### src/rtl/lcd_box_renderer_pkg.sv
`default_nettype none
// ============================================================================
// Module   : lcd_box_renderer_pkg
// Brief    : Shared types and constants for the bouncing-box pixel source:
//            RGB565 field widths, colour constants, panel geometry defaults,
//            axis direction encoding and span/edge helper functions.
// Revision : 1.0 - initial release
// ============================================================================
package lcd_box_renderer_pkg;

  // RGB565 field widths
  localparam int c_R_W = 5;
  localparam int c_G_W = 6;
  localparam int c_B_W = 5;

  // Pixel coordinates arrive as 11 bits; all box arithmetic runs in 12 bits
  // so that sums like pos + SIZE + STEP can never wrap.
  localparam int c_POS_W   = 11;
  localparam int c_ARITH_W = 12;

  typedef struct packed {
    logic [c_R_W-1:0] r;
    logic [c_G_W-1:0] g;
    logic [c_B_W-1:0] b;
  } rgb565_t;

  localparam rgb565_t c_COL_BLACK   = '{r: 5'd0,  g: 6'd0,  b: 5'd0};
  localparam rgb565_t c_COL_WHITE   = '{r: 5'd31, g: 6'd63, b: 5'd31};
  localparam rgb565_t c_COL_FILL    = '{r: 5'd31, g: 6'd0,  b: 5'd0};
  localparam rgb565_t c_COL_BG_DARK = '{r: 5'd4,  g: 6'd8,  b: 5'd4};

  // Panel geometry defaults
  localparam int c_LCD_480_272_H = 480;
  localparam int c_LCD_480_272_V = 272;
  localparam int c_LCD_800_480_H = 800;
  localparam int c_LCD_800_480_V = 480;

  // Direction of travel along one axis
  typedef enum logic {
    DIR_POS = 1'b0,
    DIR_NEG = 1'b1
  } dir_t;

  // True when lo <= v < lo + size
  function automatic logic in_span(input logic [c_ARITH_W-1:0] v,
                                   input logic [c_ARITH_W-1:0] lo,
                                   input logic [c_ARITH_W-1:0] size);
    return (v >= lo) && (v < (lo + size));
  endfunction

  // True when v lies within 'thick' of either end of [lo, lo+size-1];
  // only meaningful when v is already inside the span.
  function automatic logic near_edge(input logic [c_ARITH_W-1:0] v,
                                     input logic [c_ARITH_W-1:0] lo,
                                     input logic [c_ARITH_W-1:0] size,
                                     input logic [c_ARITH_W-1:0] thick);
    return ((v - lo) < thick) || ((lo + size - 12'd1 - v) < thick);
  endfunction

endpackage
`default_nettype wire

### src/rtl/lcd_box_renderer_if.sv
`default_nettype none
// ============================================================================
// Module   : lcd_box_renderer_if
// Brief    : Timing-in / pixel-out bundle between lcd_driver, the box
//            renderer and the LCD colour pins.
// Revision : 1.0 - initial release
// ============================================================================
interface lcd_box_renderer_if;
  import lcd_box_renderer_pkg::*;

  logic               ENABLE;
  logic               HSYNC_IN;
  logic               VSYNC_IN;
  logic               DEN_IN;
  logic [c_POS_W-1:0] XPOS;
  logic [c_POS_W-1:0] YPOS;

  logic               HSYNC_OUT;
  logic               VSYNC_OUT;
  logic               DEN_OUT;
  logic [c_R_W-1:0]   LCD_R;
  logic [c_G_W-1:0]   LCD_G;
  logic [c_B_W-1:0]   LCD_B;
  logic               FRAME_TICK;

  // Timing source / pixel sink side
  modport master (
    output ENABLE, HSYNC_IN, VSYNC_IN, DEN_IN, XPOS, YPOS,
    input  HSYNC_OUT, VSYNC_OUT, DEN_OUT, LCD_R, LCD_G, LCD_B, FRAME_TICK
  );

  // Renderer side
  modport slave (
    input  ENABLE, HSYNC_IN, VSYNC_IN, DEN_IN, XPOS, YPOS,
    output HSYNC_OUT, VSYNC_OUT, DEN_OUT, LCD_R, LCD_G, LCD_B, FRAME_TICK
  );

endinterface
`default_nettype wire

### src/rtl/lcd_box_renderer_box_axis_motion.sv
`default_nettype none
// ============================================================================
// Module   : box_axis_motion
// Brief    : Position and direction of the box along one axis. Moves STEP
//            pixels per frame start while enabled and bounces off both ends
//            of the active area. At an edge the box dwells for one frame:
//            the position clamps and only the direction flips.
// Revision : 1.0 - initial release
// ============================================================================
module box_axis_motion
  import lcd_box_renderer_pkg::*;
#(
  parameter int ACTIVE = 480,
  parameter int SIZE   = 64,
  parameter int STEP   = 1
) (
  input  wire logic                 clk,
  input  wire logic                 rst,
  input  wire logic                 i_frame_start,
  input  wire logic                 i_enable,
  output logic      [c_ARITH_W-1:0] o_pos
);

  localparam logic [c_ARITH_W-1:0] c_ACTIVE = c_ARITH_W'(ACTIVE);
  localparam logic [c_ARITH_W-1:0] c_SIZE   = c_ARITH_W'(SIZE);
  localparam logic [c_ARITH_W-1:0] c_STEP   = c_ARITH_W'(STEP);
  localparam logic [c_ARITH_W-1:0] c_LIMIT  = c_ARITH_W'(ACTIVE - SIZE);

  logic [c_ARITH_W-1:0] r_pos;
  logic [c_ARITH_W-1:0] w_pos_nxt;
  dir_t                 r_dir;
  dir_t                 w_dir_nxt;

  // Bounce rule: next position/direction, held unless a frame starts while enabled
  always_comb begin
    w_pos_nxt = r_pos;
    w_dir_nxt = r_dir;
    if (i_frame_start && i_enable) begin
      case (r_dir)
        DIR_POS: begin
          if ((r_pos + c_SIZE + c_STEP) > c_ACTIVE) begin
            w_pos_nxt = c_LIMIT;
            w_dir_nxt = DIR_NEG;
          end else begin
            w_pos_nxt = r_pos + c_STEP;
          end
        end
        DIR_NEG: begin
          if (r_pos < c_STEP) begin
            w_pos_nxt = '0;
            w_dir_nxt = DIR_POS;
          end else begin
            w_pos_nxt = r_pos - c_STEP;
          end
        end
        default: begin
          w_pos_nxt = '0;
          w_dir_nxt = DIR_POS;
        end
      endcase
    end
  end

  // Position/direction state register
  always_ff @(posedge clk) begin
    if (rst) begin
      r_pos <= '0;
      r_dir <= DIR_POS;
    end else begin
      r_pos <= w_pos_nxt;
      r_dir <= w_dir_nxt;
    end
  end

  assign o_pos = r_pos;

endmodule
`default_nettype wire

### src/rtl/lcd_box_renderer.sv
`default_nettype none
// ============================================================================
// Module   : lcd_box_renderer
// Brief    : Pixel source fed by lcd_driver timing. Draws a bordered box
//            bouncing over a checkerboard and outputs registered RGB565 with
//            sync/enable delayed by the same two cycles. The box moves once
//            per frame at the VSYNC falling edge.
// Revision : 1.0 - initial release
// ============================================================================
module lcd_box_renderer
  import lcd_box_renderer_pkg::*;
#(
  parameter int H_ACTIVE = c_LCD_480_272_H,
  parameter int V_ACTIVE = c_LCD_480_272_V,
  parameter int BOX_W    = 64,
  parameter int BOX_H    = 48,
  parameter int STEP     = 1,
  parameter int BORDER   = 2
) (
  input wire logic           PIXEL_CLK,
  input wire logic           RESET,
  lcd_box_renderer_if.slave  bus
);

  localparam logic [c_ARITH_W-1:0] c_BOX_W  = c_ARITH_W'(BOX_W);
  localparam logic [c_ARITH_W-1:0] c_BOX_H  = c_ARITH_W'(BOX_H);
  localparam logic [c_ARITH_W-1:0] c_BORDER = c_ARITH_W'(BORDER);

  // Frame detect
  logic r_vsync_d;
  logic r_frame_tick;
  logic w_frame_start;

  // Box position
  logic [c_ARITH_W-1:0] w_box_x;
  logic [c_ARITH_W-1:0] w_box_y;

  // Stage 1 combinational classification
  logic [c_ARITH_W-1:0] w_x;
  logic [c_ARITH_W-1:0] w_y;
  logic                 w_inside;
  logic                 w_border;
  logic                 w_checker;

  // Stage 1 registers
  logic r_s1_hsync;
  logic r_s1_vsync;
  logic r_s1_den;
  logic r_s1_inside;
  logic r_s1_border;
  logic r_s1_checker;

  // Stage 2 registers
  rgb565_t w_rgb;
  rgb565_t r_s2_rgb;
  logic    r_s2_hsync;
  logic    r_s2_vsync;
  logic    r_s2_den;

  assign w_frame_start = r_vsync_d & ~bus.VSYNC_IN;

  // VSYNC edge history and the one-cycle frame tick
  always_ff @(posedge PIXEL_CLK) begin
    if (RESET) begin
      r_vsync_d    <= 1'b1;
      r_frame_tick <= 1'b0;
    end else begin
      r_vsync_d    <= bus.VSYNC_IN;
      r_frame_tick <= w_frame_start;
    end
  end

  box_axis_motion #(
    .ACTIVE (H_ACTIVE),
    .SIZE   (BOX_W),
    .STEP   (STEP)
  ) u_axis_x (
    .clk           (PIXEL_CLK),
    .rst           (RESET),
    .i_frame_start (w_frame_start),
    .i_enable      (bus.ENABLE),
    .o_pos         (w_box_x)
  );

  box_axis_motion #(
    .ACTIVE (V_ACTIVE),
    .SIZE   (BOX_H),
    .STEP   (STEP)
  ) u_axis_y (
    .clk           (PIXEL_CLK),
    .rst           (RESET),
    .i_frame_start (w_frame_start),
    .i_enable      (bus.ENABLE),
    .o_pos         (w_box_y)
  );

  assign w_x = {1'b0, bus.XPOS};
  assign w_y = {1'b0, bus.YPOS};

  // Classify the incoming pixel against the box and the checkerboard
  always_comb begin
    w_inside  = in_span(w_x, w_box_x, c_BOX_W) && in_span(w_y, w_box_y, c_BOX_H);
    w_border  = w_inside &&
                (near_edge(w_x, w_box_x, c_BOX_W, c_BORDER) ||
                 near_edge(w_y, w_box_y, c_BOX_H, c_BORDER));
    w_checker = bus.XPOS[5] ^ bus.YPOS[5];
  end

  // Stage 1: capture timing and the pixel classification
  always_ff @(posedge PIXEL_CLK) begin
    if (RESET) begin
      r_s1_hsync   <= 1'b1;
      r_s1_vsync   <= 1'b1;
      r_s1_den     <= 1'b0;
      r_s1_inside  <= 1'b0;
      r_s1_border  <= 1'b0;
      r_s1_checker <= 1'b0;
    end else begin
      r_s1_hsync   <= bus.HSYNC_IN;
      r_s1_vsync   <= bus.VSYNC_IN;
      r_s1_den     <= bus.DEN_IN;
      r_s1_inside  <= w_inside;
      r_s1_border  <= w_border;
      r_s1_checker <= w_checker;
    end
  end

  // Colour priority: blanking, border, fill, checkerboard, black
  always_comb begin
    w_rgb = c_COL_BLACK;
    if (!r_s1_den) begin
      w_rgb = c_COL_BLACK;
    end else if (r_s1_border) begin
      w_rgb = c_COL_WHITE;
    end else if (r_s1_inside) begin
      w_rgb = c_COL_FILL;
    end else if (r_s1_checker) begin
      w_rgb = c_COL_BG_DARK;
    end
  end

  // Stage 2: registered colour and delay-matched timing
  always_ff @(posedge PIXEL_CLK) begin
    if (RESET) begin
      r_s2_rgb   <= c_COL_BLACK;
      r_s2_hsync <= 1'b1;
      r_s2_vsync <= 1'b1;
      r_s2_den   <= 1'b0;
    end else begin
      r_s2_rgb   <= w_rgb;
      r_s2_hsync <= r_s1_hsync;
      r_s2_vsync <= r_s1_vsync;
      r_s2_den   <= r_s1_den;
    end
  end

  assign bus.HSYNC_OUT  = r_s2_hsync;
  assign bus.VSYNC_OUT  = r_s2_vsync;
  assign bus.DEN_OUT    = r_s2_den;
  assign bus.LCD_R      = r_s2_rgb.r;
  assign bus.LCD_G      = r_s2_rgb.g;
  assign bus.LCD_B      = r_s2_rgb.b;
  assign bus.FRAME_TICK = r_frame_tick;

endmodule
`default_nettype wire

### src/flat_wrapper.sv
// flat-port wrapper written by rule: the top's interface ports become plain ports
module lcd_box_renderer_flat import lcd_box_renderer_pkg::*;
#(
  parameter int H_ACTIVE = c_LCD_480_272_H,
  parameter int V_ACTIVE = c_LCD_480_272_V,
  parameter int BOX_W    = 64,
  parameter int BOX_H    = 48,
  parameter int STEP     = 1,
  parameter int BORDER   = 2
)
  (PIXEL_CLK, RESET, bus_ENABLE, bus_HSYNC_IN, bus_VSYNC_IN, bus_DEN_IN, bus_XPOS, bus_YPOS, bus_HSYNC_OUT, bus_VSYNC_OUT, bus_DEN_OUT, bus_LCD_R, bus_LCD_G, bus_LCD_B, bus_FRAME_TICK);
  lcd_box_renderer_if bus_i ();
  input wire logic PIXEL_CLK;
  input wire logic RESET;
  input wire logic [$bits(bus_i.ENABLE)-1:0] bus_ENABLE;
  input wire logic [$bits(bus_i.HSYNC_IN)-1:0] bus_HSYNC_IN;
  input wire logic [$bits(bus_i.VSYNC_IN)-1:0] bus_VSYNC_IN;
  input wire logic [$bits(bus_i.DEN_IN)-1:0] bus_DEN_IN;
  input wire logic [$bits(bus_i.XPOS)-1:0] bus_XPOS;
  input wire logic [$bits(bus_i.YPOS)-1:0] bus_YPOS;
  output wire logic [$bits(bus_i.HSYNC_OUT)-1:0] bus_HSYNC_OUT;
  output wire logic [$bits(bus_i.VSYNC_OUT)-1:0] bus_VSYNC_OUT;
  output wire logic [$bits(bus_i.DEN_OUT)-1:0] bus_DEN_OUT;
  output wire logic [$bits(bus_i.LCD_R)-1:0] bus_LCD_R;
  output wire logic [$bits(bus_i.LCD_G)-1:0] bus_LCD_G;
  output wire logic [$bits(bus_i.LCD_B)-1:0] bus_LCD_B;
  output wire logic [$bits(bus_i.FRAME_TICK)-1:0] bus_FRAME_TICK;
  assign bus_i.ENABLE = bus_ENABLE;
  assign bus_i.HSYNC_IN = bus_HSYNC_IN;
  assign bus_i.VSYNC_IN = bus_VSYNC_IN;
  assign bus_i.DEN_IN = bus_DEN_IN;
  assign bus_i.XPOS = bus_XPOS;
  assign bus_i.YPOS = bus_YPOS;
  assign bus_HSYNC_OUT = bus_i.HSYNC_OUT;
  assign bus_VSYNC_OUT = bus_i.VSYNC_OUT;
  assign bus_DEN_OUT = bus_i.DEN_OUT;
  assign bus_LCD_R = bus_i.LCD_R;
  assign bus_LCD_G = bus_i.LCD_G;
  assign bus_LCD_B = bus_i.LCD_B;
  assign bus_FRAME_TICK = bus_i.FRAME_TICK;
  lcd_box_renderer #(.H_ACTIVE(H_ACTIVE), .V_ACTIVE(V_ACTIVE), .BOX_W(BOX_W), .BOX_H(BOX_H), .STEP(STEP), .BORDER(BORDER)) u_core (.PIXEL_CLK(PIXEL_CLK), .RESET(RESET), .bus(bus_i));
endmodule
### config.mk
export PLATFORM = asap7
export DESIGN_NAME = lcd_box_renderer_flat
export DESIGN_NICKNAME = d
export VERILOG_FILES = /design/src/rtl/lcd_box_renderer_pkg.sv /design/src/rtl/lcd_box_renderer_if.sv /design/src/rtl/lcd_box_renderer_box_axis_motion.sv /design/src/rtl/lcd_box_renderer.sv /design/src/flat_wrapper.sv
export SDC_FILE = /design/constraint.sdc
export NUM_CORES = 1
export LEC_CHECK = 0
export ABC_CLOCK_PERIOD_IN_PS = 486
export BUFFER_PORTS_ARGS = -buffer_cell BUFx3_ASAP7_75t_R
export CORE_AREA = 1 1 13.5 13.7
export CORNER = TC
export CTS_BUF_LIST = BUFx2_ASAP7_75t_R BUFx4_ASAP7_75t_R BUFx8_ASAP7_75t_R
export DETAILED_ROUTE_END_ITERATION = 8
export DIE_AREA = 0 0 14.5 14.7
export HOLD_SLACK_MARGIN = 5.0
export PLACE_DENSITY = 0.66
export SYNTH_ARGS = -nofsm -noshare
export SYNTH_HDL_FRONTEND = slang
export SYNTH_SLANG_ARGS = --single-unit
### constraint.sdc
# times in ps, capacitances in fF
create_clock -name PIXEL_CLK -period 486 [get_ports PIXEL_CLK]
set_input_delay 72.9 -clock PIXEL_CLK [delete_from_list [all_inputs] [get_ports PIXEL_CLK]]
set_output_delay 72.9 -clock PIXEL_CLK [all_outputs]
set_load 10 [all_outputs]
==> run summary, run 1 <==
largest family of logic cells by synthesized area - compound AO/OA/AOI/OAI gates
CTS tree - done
CP cell instances - AO21x1 -> NOR3x2 -> XNOR2x2 -> AO32x1 -> AND4x1 -> AOI21x1 -> AO21x1 -> AO221x1 -> INVx1
Seq/Total Area, Yosys - 15.3%
Crit path required time - 532 ps
slowest library cell on the worst path - DFFHQNx1
routed length per instance - 2.00 µm
Netlist cell types - 45
Total GRT Usage - 8.56%
Max Slew Vio Count - 0
total clock sinks - 40
Layout area overhead - 5.55%
Final nets - 692
pin count of the biggest net entering global routing - 22
ys async rst share - 0%
Hold EP - u_core.r_s1_den
share of layout cells above drive strength 1 - 43.3%
grt ovf - 0
CORE AREA - 155 µm²
TritonCTS buffer count - 5
global-route wire length before repair - 2450 µm
Largest stage delay, worst path - 97 ps
antenna-violating nets left - 0
GPL Wtd Cong - 0.556
most frequent cells in the layout - 67 x BUFx3, 58 x INVx1, 47 x XNOR2x2
Peak VDD IR - 1310 µV
cell count after synthesis - 654
most common cell after layout, fill and taps aside - BUFx3
PortBufs - 47
Most used DFF post-synth - DFFHQNx1
vias in the first global route - 5382
routed via count - 5972
Hold Crit Class - input pin to flip-flop
number of hold violations in the final report - 0
Post-Syn Area - 76.2 µm²
Mapped Nets - 684
compound-cell area share of the yosys netlist - 29.9%
Hold Startpoint - bus_DEN_IN
Post-CTS Setup Inserts - 0
total chip power - 343 µW
Crit. End Element - flip-flop
FMAX - 2.32 GHz
die span in y - 14.7 µm
XOR/XNOR Fraction of Synth Area - 14.8%
area leader, netlist - DFFHQNx1
leakage power - 71.9 nW
synth top area cells - DFFHQNx1 15%, XNOR2x2 9.9%, AO21x1 4.8%
CTS Hold Buffers Added - 0
outcome - completed
RSZ-0062 raised after global routing - no
M3 WL - 727 µm
via/cell ratio - 7.91
adder-cell share of the synthesized area - 3.81%
CTS resizes - 0
pwr/cell area - 4260 nW/µm²
Min Hold Slack - 30.8 ps
clock skew - 3.91 ps
CP startpoint kind - flip-flop
family with the most delay on the worst path - compound AO/OA/AOI/OAI gates
H-tree depth - 2
WL M2 - 615 µm
Critical Path Fanout Max - 13
worst r2r path cells - 9
simple-gate share of the synthesized area - 26.0%
Skew-Pair Late Insertion Delay - 58 ps
share of the synthesized area in the top cell type - 15.3%
Reg2Reg Setup Slack - 55 ps
Buf/Inv on CP - 1
clk buf depth - 2
Worst R2R Start - u_core.u_axis_y.o_pos[5]
die area - 213 µm²
diode count - 0
Clock Root Buffer - BUFx4
Routed WL - 1510 µm
crit path kind - flip-flop to flip-flop
I/O pins - 48
Slew @ Worst Pin - 131 ps
number of core rows - 46
Remaining DRCs - 0
Worst Path Arrival - 477 ps
fin crit period - 431 ps
First-pass DRT Iterations - 4
fin crit share - 88.7%
M4 wire length - 138 µm
HPWL after DPL - 1170 µm
Reg clk slew, reported paths - 26 ps
YS warnings - 1
max-cap violations - 0
die width - 14.5 µm
flops & latches, synth - 40
1st-iter DRT viols - 138
setup_tns - 0 ps
mean post-synth cell area - 0.117 µm²
Setup-failing EPs final - 0
initial core utilization - 49.2%
Worst path most repeated cell - AO21x1
Critical R2R Capture - u_core.u_axis_y.o_pos[9]
Layout Utilization - 51.9%
hold path depth - 2
worst rel slew slack - 58.9%
-- through the flow --
| stage | std cells | cell area, µm² | setup WS [ps] |
|---|---|---|---|
| 2_1_floorplan | 654 | 76.2 | 63.1 |
| 3_3_place_gp | 747 | 79.5 | 44.8 |
| 3_5_place_dp | 747 | 79.5 | 41.0 |
| 4_1_cts | 755 | 80.5 | 58.6 |
| 5_1_grt | 755 | 80.5 | 39.8 |
| 6_report | 755 | 80.5 | 55.1 |
-- state kept, by name, indices dropped and copies added, names as in the netlist, 2 cells and up --
| register | cells |
|---|---|
| u_core.u_axis_y.o_pos | 12 |
| u_core.bus.LCD_R | 2 |
| u_core.bus.LCD_B | 2 |
| u_core.u_axis_x.o_pos | 12 |
-- synthesized netlist by cell type, types with 4 or more instances --
master	count
XOR2x2	20
BUFx2	50
OR2x2	25
NOR3x1	5
OAI21x1	16
DFFHQNx1	40
AND3x1	29
XNOR2x2	47
NAND3x1	4
OR4x1	6
AND5x1	6
AND2x2	30
BUFx3	12
NOR2x1	22
AND4x1	12
MAJx2	19
OA21x2	35
OA211x2	19
AOI21x1	16
AO221x1	20
NAND2x1	31
AOI211x1	9
AO21x1	42
AO22x1	6
AO32x1	10
OR3x1	31
INVx1	58
-- worst max path at each step --
stage,startpoint,endpoint,slack (ps),depth (start not counted)
after detailed placement,bus_YPOS[0],u_core.r_s1_border,41,12
after floorplan,u_core.u_axis_y.o_pos[1],u_core.r_s1_border,63,12
final,u_core.u_axis_y.o_pos[5],u_core.u_axis_y.o_pos[9],55,9
after global routing,u_core.u_axis_y.o_pos[5],u_core.u_axis_y.o_pos[8],40,9
after CTS,u_core.u_axis_y.o_pos[5],u_core.u_axis_y.o_pos[11],59,9
after global placement,bus_XPOS[0],u_core.r_s1_border,45,11
-- cell families (layout without fill, tap and decap cells) --
family          Yosys count  count (layout)
simple gates            208             208
compound gates          191             191
flops                    40              40
fa+ha+maj                21              21
xor+xnor                 70              70
buf+inv                 124             133
-- layout make-up --
cell class | count | area (µm²)
clock buffer | 7 | 0.860
clock inverter | 1 | 0.0729
fill | 846 | 74.5
inverter | 58 | 2.54
multi-input combinational | 490 | 56.8
sequential | 40 | 11.7
tap | 92 | 2.68
timing repair buffer | 67 | 5.86
-- report_power, final --
part	leakage (nW)	switching [mW]	internal [mW]	total (mW)
registers	8.87	0.00641	0.103	0.109
clock network	1.15	0.0345	0.0332	0.0677
logic	61.9	0.0823	0.0837	0.166
total	71.9	0.123	0.219	0.343
-- routing by layer --
metal | global-route usage (%) | share of wire [%]
M7 | 0 | 0
M2 | 20.6 | 41
M5 | 1.36 | 1.7
M3 | 17.3 | 48
M6 | 0 | 0
M4 | 1.90 | 9.2
-- worst reg2reg max path: cells and delay by family (launching register included) --
family / cells / stage delay, ps
AOI/OAI and AO/OA: 5 / 180
DFF: 1 / 97
and+or+nand+nor: 2 / 93
xor gates and xnor gates: 1 / 40
buffers and inverters: 1 / 9
(Power assumes the default switching activity.)
==> run 2: changes to the inputs <==
--- a/config.mk
+++ b/config.mk
@@ -7,11 +7,11 @@
 export LEC_CHECK = 0
 export ABC_CLOCK_PERIOD_IN_PS = 486
 export BUFFER_PORTS_ARGS = -buffer_cell BUFx3_ASAP7_75t_R
-export CORE_AREA = 1 1 13.5 13.7
+export CORE_AREA = 1.2 1.2 13.7 13.9
 export CORNER = TC
 export CTS_BUF_LIST = BUFx2_ASAP7_75t_R BUFx4_ASAP7_75t_R BUFx8_ASAP7_75t_R
 export DETAILED_ROUTE_END_ITERATION = 8
-export DIE_AREA = 0 0 14.5 14.7
+export DIE_AREA = 0 0 14.9 15.1
 export HOLD_SLACK_MARGIN = 5.0
 export PLACE_DENSITY = 0.66
 export SYNTH_ARGS = -nofsm -noshare
==> run 2 against run 1 <==
Compared with the run above: global-route usage shrank 0.48 points; largest power group unchanged; critical path depth grew 2; wire length is 0.73% higher; clock-buffer cell count did not move; sequential cell count unchanged.
==> run summary, run 2 (synthesis gave the netlist of run 1 again) <==
outcome - completed
die span in y - 15.1 µm (+2.7%)
clk buf depth - 2 (unchanged)
die width - 14.9 µm (+2.8%)
fin crit period - 426 ps (-5.01 ps)
1st-iter DRT viols - 146 (+5.8%)
H-tree depth - 2 (unchanged)
Critical R2R Capture - u_core.r_s1_border
Placed Area - 79.7 µm² (+0.22%)
family with the most delay on the worst path - compound AO/OA/AOI/OAI gates
Reg2Reg Setup Slack - 60 ps (+5 ps)
CTS tree - done
Final nets - 694 (+0.29%)
grt ovf - 0 (unchanged)
HPWL after DPL - 1190 µm (+1.7%)
pwr/cell area - 4200 nW/µm² (-1.4%)
M3 WL - 739 µm (+1.7%)
Post-Place Cells - 749 (+0.27%)
I/O pins - 48 (unchanged)
global-route wire length before repair - 2500 µm (+1.7%)
routed via count - 5812 (-2.7%)
Crit. End Element - flip-flop
Buf/Inv on CP - 1 (unchanged)
Peak VDD IR - 1270 µV (-2.5%)
most common cell after layout, fill and taps aside - BUFx3
Flop pwr share - 32.0% (+0.2 points)
setup_tns - 0 ps (unchanged)
most frequent cells in the layout - 69 x BUFx3, 58 x INVx1, 47 x XNOR2x2
Layout Utilization - 52.2% (+0.28 points)
Largest stage delay, worst path - 56 ps (-41 ps)
RSZ-0062 raised after global routing - no
initial core utilization - 49.4% (+0.21 points)
Min Hold Slack - 31.0 ps (+0.148 ps)
pin count of the biggest net entering global routing - 22 (unchanged)
M4 wire length - 99 µm (-28%)
worst r2r path cells - 11 (+2)
clock network power share - 18.7% (-1.1 points)
CTS resizes - 0 (unchanged)
Routed WL - 1520 µm (+0.73%)
CTS Hold Buffers Added - 0 (unchanged)
Setup-failing EPs final - 0 (unchanged)
Total GRT Usage - 8.08% (-0.48 points)
Remaining DRCs - 0 (unchanged)
WL M2 - 657 µm (+6.8%)
TritonCTS buffer count - 5 (unchanged)
Reg clk slew, reported paths - 25 ps (about the same)
routed length per instance - 2.01 µm (+0.46%)
First-pass DRT Iterations - 4 (unchanged)
leakage power - 72.2 nW (+0.32%)
logic gate share of total power - 49.3% (+0.8 points)
Clock Root Buffer - BUFx4
hold path depth - 2 (unchanged)
diode count - 0 (unchanged)
Critical Path Fanout Max - 5 (-8)
CP cell instances - INVx1 -> FAx1 -> AO21x1 -> AO221x1 -> AO32x1 -> OR5x1 -> AND3x1 -> XNOR2x1 -> AND5x1 -> OA211x2 -> OA31x2
number of hold violations in the final report - 0 (unchanged)
Worst Path Arrival - 473 ps (-4 ps)
share of layout cells above drive strength 1 - 43.5% (+0.17 points)
vias in the first global route - 5376 (-0.11%)
Layout area overhead - 5.66%
slowest library cell on the worst path - DFFHQNx1
Max Slew Vio Count - 0 (unchanged)
worst rel slew slack - 58.3% (-0.61 points)
number of core rows - 46 (unchanged)
fin crit share - 87.6% (-1.0 points)
total clock sinks - 40 (unchanged)
Switch Pwr - 123 µW (about the same)
CORE AREA - 154 µm² (-0.43%)
Hold EP - u_core.r_s1_den
Post-CTS Setup Inserts - 0 (unchanged)
clock skew - 3.70 ps (-0.203 ps)
fillers - 833 (-1.5%)
Skew-Pair Late Insertion Delay - 57 ps (about the same)
die area - 225 µm² (+5.6%)
CP startpoint kind - flip-flop
Finished Layout Cells - 757 (+0.26%)
Hold Startpoint - bus_DEN_IN
antenna-violating nets left - 0 (unchanged)
via/cell ratio - 7.68 (-2.9%)
Worst R2R Start - u_core.u_axis_y.o_pos[1]
GPL Wtd Cong - 0.570 (+2.6%)
max-cap violations - 0 (unchanged)
Hold Crit Class - input pin to flip-flop
Design Area, Final - 80.6 µm² (+0.11%)
Sw Ratio - 36.4% (+0.46 points)
crit path kind - flip-flop to flip-flop
FMAX - 2.35 GHz (+1.2%)
Crit path required time - 533 ps (about the same)
PortBufs - 47 (unchanged)
internal power - 215 µW (-2.1%)
Slew @ Worst Pin - 133 ps (+1.96 ps)
[run 2: changes by cell type in the layout (fill, tap and decap cells not counted)]
cell	previous run	this run
BUFx2	0	1
BUFx3	67	69
BUFx8	2	1
INVx3	1	0
INVx4	0	1
[run 2: final cells by class]
class	instances	area (µm²)	share of cell area, %
inverters	58	2.54	3.15
clock inverters	1	0.0875	0.109
flip-flops and latches	40	11.7	14.5
repair buffers	69	6.04	7.49
multi-input cells	490	56.8	70.5
clock buffers	7	0.758	0.941
well taps	92	2.68	3.33
[run 2: power groups by stage]
stage	logic (mW)	registers (mW)	clock network [mW]
after floorplan	0.151	0.110	0
after global placement	0.164	0.112	0
after detailed placement	0.166	0.112	0
after CTS	0.166	0.108	0.0636
after global routing	0.174	0.109	0.0670
final	0.167	0.108	0.0631
[run 2: worst max path at each step]
stage	from	endpoint	slack, ps	depth (start not counted)
6_report	u_core.u_axis_y.o_pos[1]	u_core.r_s1_border	60	11
5_1_grt	u_core.u_axis_y.o_pos[1]	u_core.r_s1_border	50	11
4_1_cts	u_core.u_axis_y.o_pos[1]	u_core.r_s1_border	61	11
3_5_place_dp	bus_YPOS[0]	u_core.r_s1_border	38	12
3_3_place_gp	bus_XPOS[0]	u_core.r_s1_border	45	11
2_1_floorplan	u_core.u_axis_y.o_pos[1]	u_core.r_s1_border	63	12
[run 2: per-stage QoR]
step / worst slack (ps) / power [mW]
2_1_floorplan: 63.1 / 0.261
3_3_place_gp: 44.7 / 0.276
3_5_place_dp: 38.4 / 0.278
4_1_cts: 60.6 / 0.338
5_1_grt: 49.6 / 0.349
6_report: 60.1 / 0.338
[run 2: worst register-to-register path, delay by kind of cell, from the launching register on]
| family | cells | stage delay (ps) |
|---|---|---|
| AOI/OAI and AO/OA | 5 | 165 |
| xor gates and xnor gates | 1 | 17 |
| adders and majority gates | 1 | 34 |
| buffers and inverters | 1 | 30 |
| DFF | 1 | 56 |
| and+or+nand+nor | 3 | 114 |
[run 2: routing by layer]
metal	track usage, %	share of wire [%]	vias to the layer above
M7	0	0	-
M6	0	0	0
M5	1.19	1.5	0
M4	1.62	6.5	24
M3	16.4	49	259
M2	19.6	43	3209
M1	-	-	2320
==> run 3: changes to the inputs <==
--- a/config.mk
+++ b/config.mk
@@ -5,7 +5,7 @@
 export SDC_FILE = /design/constraint.sdc
 export NUM_CORES = 1
 export LEC_CHECK = 0
-export ABC_CLOCK_PERIOD_IN_PS = 486
+export ABC_CLOCK_PERIOD_IN_PS = 370
 export BUFFER_PORTS_ARGS = -buffer_cell BUFx3_ASAP7_75t_R
 export CORE_AREA = 1.2 1.2 13.7 13.9
 export CORNER = TC
@@ -13,7 +13,7 @@
 export DETAILED_ROUTE_END_ITERATION = 8
 export DIE_AREA = 0 0 14.9 15.1
 export HOLD_SLACK_MARGIN = 5.0
-export PLACE_DENSITY = 0.66
+export PLACE_DENSITY = 0.69
 export SYNTH_ARGS = -nofsm -noshare
 export SYNTH_HDL_FRONTEND = slang
 export SYNTH_SLANG_ARGS = --single-unit
==> constraint.sdc (replaced) <==
# times in ps, capacitances in fF
create_clock -name PIXEL_CLK -period 370 [get_ports PIXEL_CLK]
set_input_delay 55.5 -clock PIXEL_CLK [delete_from_list [all_inputs] [get_ports PIXEL_CLK]]
set_output_delay 55.5 -clock PIXEL_CLK [all_outputs]
set_load 10 [all_outputs]
==> run 3 against run 2 <==
Compared with the run above: the run now ends with setup timing unresolved; sequential power up 31%; setup slack got worse by 92 ps; critical path type unchanged; largest cell class unchanged; sequential cell count stayed put; via count grew 8.5%; clock power increased by 39%; core utilization up 6.7 points; worst hold slack worse by 17 ps.
==> run summary, run 3 (synthesis gave the netlist of run 1 again) <==
routed via count - 6308 (+8.5%)
FMAX - 2.49 GHz (+5.9%)
I/O pins - 48 (unchanged)
diode count - 0 (unchanged)
fin crit share - 109% (+21 points)
Placed Area - 87.5 µm² (+9.7%)
Setup-failing EPs final - 4 (+4)
Critical Path Fanout Max - 4 (-1)
Design Area, Final - 90.9 µm² (+13%)
leakage power - 90.7 nW (+26%)
antenna-violating nets left - 0 (unchanged)
Layout Utilization - 58.9% (+6.7 points)
CORE AREA - 154 µm² (unchanged)
global-route wire length before repair - 2630 µm (+5.3%)
setup_tns - -45.8 ps (-45.8 ps)
M3 WL - 803 µm (+8.7%)
Post-Place Cells - 834 (+11%)
clk buf depth - 2 (unchanged)
die span in y - 15.1 µm (unchanged)
most frequent cells in the layout - 163 x BUFx3, 56 x INVx1, 47 x XNOR2x2
CP startpoint kind - flip-flop
Max Slew Vio Count - 0 (unchanged)
setup ws final - -32.2 ps (-92.2 ps)
Crit. Startpoint - u_core.u_axis_y.o_pos[0]
total chip power - 491 µW (+45%)
failing checks - setup timing
CTS tree - done
initial core utilization - 49.4% (unchanged)
Routed WL - 1620 µm (+6.3%)
crit path kind - flip-flop to flip-flop
number of core rows - 46 (unchanged)
Finished Layout Cells - 862 (+14%)
number of hold violations in the final report - 0 (unchanged)
PortBufs - 47 (unchanged)
pin count of the biggest net entering global routing - 21 (-4.5%)
Skew-Pair Late Insertion Delay - 58 ps (about the same)
outcome - complete, but fails checks
dpl ws - -51.2 ps (-89.6 ps)
Total GRT Usage - 8.48% (+0.39 points)
Hold Crit Class - input pin to flip-flop
fin crit period - 402 ps (-23.8 ps)
max-cap violations - 0 (unchanged)
most common cell after layout, fill and taps aside - BUFx3
1st-iter DRT viols - 161 (+10%)
routed length per instance - 1.87 µm (-6.6%)
total clock sinks - 40 (unchanged)
CTS Hold Buffers Added - 0 (unchanged)
pwr/cell area - 5400 nW/µm² (+29%)
vias in the first global route - 5757 (+7.1%)
Final nets - 799 (+15%)
Remaining DRCs - 0 (unchanged)
fillers - 838 (+0.60%)
Peak VDD IR - 1760 µV (+38%)
die width - 14.9 µm (unchanged)
WL M2 - 673 µm (+2.4%)
M4 wire length - 112 µm (+13%)
RSZ-0062 raised after global routing - yes
grt ovf - 0 (unchanged)
Hold Startpoint - bus_DEN_IN
share of layout cells above drive strength 1 - 52.6% (+9.1 points)
Clock Root Buffer - BUFx4
worst rel slew slack - 59.3% (+0.98 points)
clock skew - 4.50 ps (+0.795 ps)
HPWL after DPL - 1290 µm (+8.5%)
Worst R2R Start - u_core.u_axis_y.o_pos[0]
GPL Wtd Cong - 0.578 (+1.4%)
die area - 225 µm² (unchanged)
Layout area overhead - 19.2%
via/cell ratio - 7.32 (-4.7%)
First-pass DRT Iterations - 4 (unchanged)
Min Hold Slack - 14.3 ps (-16.7 ps)
Crit path required time - 416 ps (-117 ps)
TritonCTS buffer count - 5 (unchanged)
Worst Path Arrival - 448 ps (-25 ps)
Crit. End Element - flip-flop
Reg clk slew, reported paths - 27 ps (about the same)
H-tree depth - 2 (unchanged)
Slew @ Worst Pin - 130 ps (-3.13 ps)
run 3: cell type report:
cell class	count	area [µm²]	area share (%)
clock buffers	7	0.860	0.947
clock inverters	1	0.0729	0.0802
inverters	58	2.57	2.82
multi-input cells	491	57.3	63.1
flip-flops and latches	40	11.7	12.9
well taps	92	2.68	2.95
repair buffers	173	15.6	17.2
run 3: worst max-delay path, stage by stage, from the launching register on:
cell	delay, ps
DFFHQNx1	60
NOR2x1	23
FAx1	25
AO21x2	36
AO211x2	25
OA211x2	37
OR5x1	49
AND3x4	30
XNOR2x1	12
AND5x1	36
OA211x2	29
OA31x2	26
run 3: power breakdown:
part	switching (mW)	total (mW)	internal, mW	leakage, nW
sequential	0.00626	0.141	0.135	8.98
clock	0.0440	0.0876	0.0436	1.15
combinational	0.120	0.262	0.142	80.5
run 3: worst paths after layout:
check | to | slack [ps] | cells past startpoint
worst min register to register | u_core.bus.HSYNC_OUT | 46 | 1
worst min-delay path | u_core.r_s1_den | 14 | 2
worst max register to register | u_core.r_s1_border | -32 | 11
worst max-delay path | u_core.r_s1_border | -32 | 11
run 3: routing by layer:
layer	track usage [%]	part of all wire (%)	vias to the layer above
M1	-	-	2532
M2	20.5	42	3457
M3	17.5	50	295
M4	1.50	6.9	24
M5	1.14	1.5	0
M6	0	0	0
M7	0	0	-
run 3: timing repair:
| item | in CTS | in global routing |
|---|---|---|
| setup buffers | 2 | 17 |
| gates resized for setup | 4 | 17 |
| setup endpoints to repair | 4 | 15 |
| pin swaps | 6 | 38 |
| gates cloned | 0 | 2 |
